--- config.mk ---
export PLATFORM = ihp-sg13g2
export DESIGN_NAME = demux_fifo_2ch
export DESIGN_NICKNAME = d
export VERILOG_FILES = /design/src/rtl/demux_fifo_2ch.sv
export SDC_FILE = /design/constraint.sdc
export NUM_CORES = 1
export LEC_CHECK = 0
export BUFFER_PORTS_ARGS = -buffer_cell sg13g2_buf_2
export CAP_MARGIN = 20
export CELL_PAD_IN_SITES_DETAIL_PLACEMENT = 2
export CELL_PAD_IN_SITES_GLOBAL_PLACEMENT = 2
export CORE_MARGIN = 20
export CORE_UTILIZATION = 44
export CTS_CLUSTER_DIAMETER = 120
export DETAILED_ROUTE_END_ITERATION = 12
export HOLD_SLACK_MARGIN = 0.12
export PLACE_DENSITY_LB_ADDON = 0.25
export SKIP_CTS_REPAIR_TIMING = 1
export SLEW_MARGIN = 20
export SYNTH_ARGS = -nofsm -noshare
export SYNTH_HDL_FRONTEND = slang
export SYNTH_SLANG_ARGS = --single-unit
export TNS_END_PERCENT = 10
--- constraint.sdc ---
create_clock -name clk -period 1.4 [get_ports clk]
set_input_delay 0.28 -clock clk [delete_from_list [all_inputs] [get_ports clk]]
set_output_delay 0.28 -clock clk [all_outputs]
set_load 0.05 [all_outputs]
--- src/rtl/demux_fifo_2ch.sv ---
// demux_fifo_2ch: de-interleaves a valid byte stream into two lanes, each buffered by a DEPTH-entry FIFO.
// Optional almost_full_0/1 outputs are enabled by defining DEMUX_ALMOST_FULL_EN.
module demux_fifo_2ch #(
    parameter int DATA_W = 8,
    parameter int DEPTH  = 4,
    parameter int ADDR_W = 2
) (
    input  logic              clk,
    input  logic              reset,
    input  logic [DATA_W-1:0] data_in,
    input  logic              valid_in,
    input  logic              pop_0,
    input  logic              pop_1,
    output logic [DATA_W-1:0] data_out_0,
    output logic              valid_out_0,
    output logic [DATA_W-1:0] data_out_1,
    output logic              valid_out_1,
    output logic              empty_0,
    output logic              empty_1,
    output logic              full_0,
    output logic              full_1,
    output logic              overflow_0,
    output logic              overflow_1
`ifdef DEMUX_ALMOST_FULL_EN
    ,
    output logic              almost_full_0,
    output logic              almost_full_1
`endif
);
    logic       sel;
    logic [1:0] pop;

    assign pop = {pop_1, pop_0};

    // sel toggles on every valid byte, even a dropped one, to stay aligned with the mux
    always_ff @(posedge clk) begin
        if (reset) sel <= 1'b0;
        else if (valid_in) sel <= ~sel;
    end

    for (genvar i = 0; i < 2; i++) begin : g_lane
        logic [DATA_W-1:0] mem [DEPTH];
        logic [ADDR_W-1:0] wr, rd;
        logic [ADDR_W:0]   cnt, cnt_nxt;
        logic [DATA_W-1:0] dout;
        logic              vout, full, empty, ovf, push, do_push, do_pop;
`ifdef DEMUX_ALMOST_FULL_EN
        logic              af;
`endif
        assign push    = valid_in && (sel == 1'(i));
        assign do_pop  = pop[i] && !empty;
        assign do_push = push && (!full || pop[i]);
        assign cnt_nxt = cnt + {{ADDR_W{1'b0}}, do_push} - {{ADDR_W{1'b0}}, do_pop};
        always_ff @(posedge clk) begin
            if (reset) begin
                wr    <= '0;
                rd    <= '0;
                cnt   <= '0;
                dout  <= '0;
                vout  <= 1'b0;
                full  <= 1'b0;
                empty <= 1'b1;
                ovf   <= 1'b0;
`ifdef DEMUX_ALMOST_FULL_EN
                af    <= 1'b0;
`endif
            end else begin
                if (do_push) begin
                    mem[wr] <= data_in;
                    wr      <= wr + 1'b1;
                end
                if (do_pop) begin
                    dout <= mem[rd];
                    rd   <= rd + 1'b1;
                end
                if (push && !do_push) ovf <= 1'b1;
                vout  <= do_pop;
                cnt   <= cnt_nxt;
                full  <= cnt_nxt == (ADDR_W+1)'(DEPTH);
                empty <= cnt_nxt == '0;
`ifdef DEMUX_ALMOST_FULL_EN
                af    <= cnt_nxt >= (ADDR_W+1)'(DEPTH-1);
`endif
            end
        end
    end

    assign data_out_0  = g_lane[0].dout;
    assign valid_out_0 = g_lane[0].vout;
    assign empty_0     = g_lane[0].empty;
    assign full_0      = g_lane[0].full;
    assign overflow_0  = g_lane[0].ovf;
    assign data_out_1  = g_lane[1].dout;
    assign valid_out_1 = g_lane[1].vout;
    assign empty_1     = g_lane[1].empty;
    assign full_1      = g_lane[1].full;
    assign overflow_1  = g_lane[1].ovf;
`ifdef DEMUX_ALMOST_FULL_EN
    assign almost_full_0 = g_lane[0].af;
    assign almost_full_1 = g_lane[1].af;
`endif
endmodule

==> results of run 1 <==
placed cells by master (no fill, tap or decap), drive strengths merged, types with 5 or more instances in the layout:
master and instances:
mux4 16, nor2b 7, nor4 12, dfrbpq 103, tiehi 103, o21ai 6
nor2 21, mux2 70, nand2 40, buf 81, nand4 5, a21oi 27
nand2b 8, inv 16
final timing paths:
| kind | start | end | slack (ns) |
|---|---|---|---|
| worst max-delay path | sel$_SDFFE_PP0P_ | g_lane[1].mem[3][0]$_DFFE_PP_ | 0.28 |
| worst max register to register | sel$_SDFFE_PP0P_ | g_lane[1].mem[3][0]$_DFFE_PP_ | 0.28 |
| worst min register to register | data_out_1[1]$_SDFFE_PP0P_ | data_out_1[1]$_SDFFE_PP0P_ | 0.30 |
| worst min-delay path | reset | g_lane[0].wr[0]$_SDFFE_PP0P_ | 0.21 |
registers in the layout (all words and copies together), names as in the netlist:
signal	count
g_lane.mem	64
data_out_0	8
data_out_1	8
g_lane.cnt	6
g_lane.rd	4
g_lane.wr	4
empty_0	1
empty_1	1
full_0	1
full_1	1
overflow_0	1
overflow_1	1
sel	1
valid_out_0	1
valid_out_1	1
synth_stat cells, drive strengths merged (5+ instances only):
cell type	instances	area share, %
a21oi	27	2.8
buf	36	4.2
dfrbpq	103	58
inv	7	0.43
mux2	70	14
mux4	16	6.9
nand2	40	3.4
nand2b	8	0.89
nand4	5	0.62
nor2	21	1.7
nor2b	7	0.81
nor4	12	2.2
o21ai	6	0.62
kinds of logic after synthesis:
group	after synthesis	synth area share, %
AO/OA/AOI/OAI	37	3.93
other	1	0.0827
multiplexers	86	21.4
XOR/XNOR	6	0.993
AND/OR/NAND/NOR	108	11.4
buffers and inverters	43	4.63
flip-flops	103	57.5
where the power goes:
| part | internal [mW] | total (mW) | switching (mW) |
|---|---|---|---|
| Sequential | 4.61 | 4.79 | 0.183 |
| Combinational | 0.477 | 0.914 | 0.437 |
| Clock | 1.73 | 2.59 | 0.861 |
| Total | 6.82 | 8.30 | 1.48 |
per-layer routing:
| layer | GRT usage (%) | share of wire (%) |
|---|---|---|
| Metal5 | 0 | 0 |
| Metal4 | 0.0954 | 1.2 |
| Metal3 | 10.1 | 42 |
| Metal2 | 17.9 | 57 |
cell type report:
class,instances,area [sq um]
Fill cell,1098,8630
Clock inverter,9,49.0
Timing Repair Buffer,64,561
Tie cell,103,748
Clock buffer,17,749
Inverter,7,38.1
Multi-Input combinational cell,237,3310
Sequential cell,103,5050
critical path: cells and delay by family (launching register included):
kind | cells | cell delay [ns]
DFF | 1 | 0.22
buffers and inverters | 1 | 0.21
muxes | 1 | 0.20
and+or+nand+nor | 3 | 0.37
per-stage QoR:
step / setup slack, ns / cells
final: 0.279 / 540
after global routing: 0.194 / 540
after CTS: 0.263 / 540
after detailed placement: 0.116 / 514
after global placement: 0.145 / 514
after floorplan: 0.319 / 486
==> results_dict.tcl, run 1 <==
set metrics [dict create \
    yosys_warnings 1 \
    core-area_sq_um 19100 \
    drtIter0Drc 87 \
    ys_types 31 \
    power_density_nw_per_um2 790 \
    drt-total-wl_um 15900 \
    gp_routability_congestion 0.526 \
    grt_start_max_net_pins 17 \
    dp_hpwl_um 11400 \
    die_x_um 181 \
    path_cells "and2_1 > nand2_2 > nor4_2 > buf_2 > mux2_1" \
    worstPathMaxFanout 8 \
    setup-violations-final 0 \
    maxSlewHeadroom_pct 90.2 \
    critPathArrivalTime_ns 1.29 \
    ys_ff_latch 103 \
    crit_path_end_kind "flop" \
    start_kind "flop" \
    whs_path_depth 2 \
    die_height_um 181 \
    total_power_mw 8.30 \
    peakVddDrop_uv 41700 \
    drive_above_1_share_pct 14.4 \
    synth_cells 384 \
    min_period_ns 1.12 \
    cts_buffers 17 \
    ys.flop_type "dfrbpq_1" \
    violations "max-fanout violations" \
    nets 546 \
    wl_metal2_um 9090 \
    track_usage_pct 6.79 \
    antenna_found_initial 0 \
    drv_fanout 1 \
    n_tap_cell 0 \
    status "complete, but fails checks" \
    avgRoutedWirePerCell_um 29.5 \
    tightest_slew_ns 0.246 \
    critPathKind "flop to flop" \
    fin_hold_ws_ns 0.206 \
    syn_to_final_growth_pct 19.7 \
    p_leak_nw 592 \
    setup-tns-final_ns 0 \
    route.detailed.drc 0 \
    cts.clk_slew.worst_paths_ns 0.03 \
    initial_core_util_pct 45.8 \
    first_global_vias 3477 \
    slowest_stage "dfrbpq_1" \
    synth_area_per_cell_sq_um 22.9 \
    max_cap_viol_count 0 \
    antenna_cells 0 \
    cts_buffer_depth 2 \
    ys_seq_area_share_pct 57.5 \
    clk_latency_ns 0.30 \
    slew_violations 0 \
    period_share_pct 80.1 \
    io_pins 37 \
    hold_viol 0 \
    viasPerCell 5.72 \
    wl_metal3_um 6650 \
    rsz0062_at_grt "no" \
    hold_path.class "input port to flop" \
    overflow 0 \
    wl_metal4_um 189 \
    dr_total_vias 3091 \
    postRouteAntennaNets 0 \
    cts-root-buf "buf_8" \
    cp_slowest_stage_delay_ns 0.22 \
    grt_pass1_wl_um 25000 \
    fin_util_pct 54.9 \
    synth_area_sq_um 8770 \
    final_area_sq_um 10500 \
    dpl_cell_area_sq_um 9710 \
    max_freq_mhz 892 \
    clock_skew_ns 0.00665 \
    cts_tree "built" \
    htreeDepth 4 \
    die_area_sq_um 32800 \
    cts_sinks 103 \
    rows 36 \
    dr.pass1.iters 4 \
    port_buffers 36 \
    required_ns 1.57 \
    r2r_cells 5 \
]
Note: power is estimated with default switching activity, not from simulation.
==> run 2, diff against run 1 <==
==> constraint.sdc (replaced) <==
create_clock -name clk -period 1.18 [get_ports clk]
set_input_delay 0.236 -clock clk [delete_from_list [all_inputs] [get_ports clk]]
set_output_delay 0.236 -clock clk [all_outputs]
set_load 0.05 [all_outputs]
==> run 2 against run 1 <==
Effect of this change:
- the run still ends with max-fanout violations unresolved
- first-iteration DRC count is 15% higher
- critical path depth stayed put
- combinational power is 20% higher
- cell area is 1.8% higher
- register-to-register slack worse by 0.17 ns
- worst setup slack worse by 0.17 ns
- largest power group unchanged
- highest routed layer unchanged
==> results_dict.tcl, run 2 (same netlist as run 1, synthesis figures left out) <==
set metrics [dict create \
    status "complete, but fails checks" \
    violations "max-fanout violations" \
    core-area_sq_um 19100 \
    port_buffers 36 \
    dr_total_vias 3082 \
    place_ws_ns 0.0100 \
    top_register "g_lane.mem" \
    hold_path.class "input port to flop" \
    n_fill_cell 1087 \
    die_height_um 181 \
    drive_above_1_share_pct 15.2 \
    drtIter0Drc 100 \
    die_area_sq_um 32800 \
    rsz0062_at_grt "no" \
    dp_hpwl_um 11500 \
    start_kind "flop" \
    largest_register_ffs 64 \
    cts_buffers 17 \
    hold_viol 0 \
    gp_routability_congestion 0.527 \
    nets 551 \
    final_cell_mix "dfrbpq_1, tiehi, mux2_1" \
    dpl_cell_area_sq_um 9890 \
    initial_core_util_pct 45.8 \
    io_pins 37 \
    setup-tns-final_ns 0 \
    cts-root-buf "buf_8" \
    placed_cells 519 \
    period_share_pct 90.7 \
    worstPathMaxFanout 8 \
    postRouteAntennaNets 0 \
    tightest_slew_ns 0.191 \
    p_leak_nw 585 \
    peakVddDrop_uv 5360 \
    viasPerCell 5.66 \
    worst_slack_ns 0.110 \
    clock_skew_ns 0.00419 \
    n_tap_cell 0 \
    track_usage_pct 6.87 \
    dr.pass1.iters 4 \
    slowest_stage "dfrbpq_1" \
    max_cap_viol_count 0 \
    multi_input_area_sq_um 3310 \
    final_area_sq_um 10700 \
    first_global_vias 3545 \
    critPathArrivalTime_ns 1.25 \
    cp_slowest_stage_delay_ns 0.23 \
    drv_fanout 1 \
    required_ns 1.36 \
    cts_sinks 103 \
    maxSlewHeadroom_pct 92.4 \
    min_period_ns 1.07 \
    wl_metal2_um 9400 \
    antenna_cells 0 \
    path_cells "and2_1 > nand2_2 > nor4_2 > buf_8 > mux2_1" \
    cts.clk_slew.worst_paths_ns 0.03 \
    cts_buffer_depth 2 \
    setup-violations-final 0 \
    cts_tree "built" \
    crit_path_end_kind "flop" \
    drt-total-wl_um 16300 \
    antenna_found_initial 0 \
    critPathKind "flop to flop" \
    grt_start_max_net_pins 17 \
    rows 36 \
    htreeDepth 4 \
    syn_to_final_growth_pct 21.9 \
    route.detailed.drc 0 \
    clk_latency_ns 0.30 \
    final_cells 545 \
    die_x_um 181 \
    max_freq_mhz 934 \
    avgRoutedWirePerCell_um 29.9 \
    total_power_mw 9.90 \
    slew_violations 0 \
    overflow 0 \
    power_density_nw_per_um2 926 \
    seq_area_sq_um 5050 \
    grt_pass1_wl_um 25500 \
    wl_metal4_um 99 \
    wl_metal3_um 6800 \
]
[run 2: cell count changes in the layout (fill, tap and decap cells not counted)]
| cell | change |
|---|---|
| buf_4 | +2 |
| buf_8 | +9 |
| buf_2 | -6 |
[run 2: layout make-up]
class / count / area share (%)
Clock inverter: 9 / 0.458
Sequential cell: 103 / 47.2
Timing Repair Buffer: 69 / 6.99
Clock buffer: 17 / 7.01
Inverter: 7 / 0.356
Tie cell: 103 / 6.99
Multi-Input combinational cell: 237 / 31.0
[run 2: path summary, 6_finish.rpt]
check	startpoint	end	slack (ns)	cells past startpoint
max reg2reg	sel$_SDFFE_PP0P_	g_lane[1].mem[2][0]$_DFFE_PP_	0.11	5
max	sel$_SDFFE_PP0P_	g_lane[1].mem[2][0]$_DFFE_PP_	0.11	5
min reg2reg	overflow_1$_SDFFE_PP0P_	overflow_1$_SDFFE_PP0P_	0.29	2
min	pop_1	valid_out_1$_SDFF_PP0_	0.20	3
[run 2: worst max-delay path, delay by kind of cell, from the launching register on]
family	cells	cell delay [ns]
simple gates	3	0.42
mux	1	0.16
flops	1	0.23
buf+inv	1	0.14
[run 2: layer usage]
metal	vias to the layer above	share of wire (%)	global-route usage, %
Metal5	-	0	0
Metal1	1655	-	-
Metal4	0	0.61	0
Metal2	1410	58	17.9
Metal3	17	42	10.5
[run 2: power by group]
group	switching [mW]	internal, mW	total [mW]
logic	0.520	0.585	1.10
registers	0.233	5.47	5.70
clock network	1.04	2.05	3.10
total	1.80	8.11	9.90
[run 2: through the flow]
step           hold WS [ns]  utilization (%)
2_1_floorplan         0.299                -
3_3_place_gp          0.274             51.7
3_5_place_dp          0.284             51.7
4_1_cts               0.184             55.9
5_1_grt               0.189             55.9
6_report              0.199             55.9
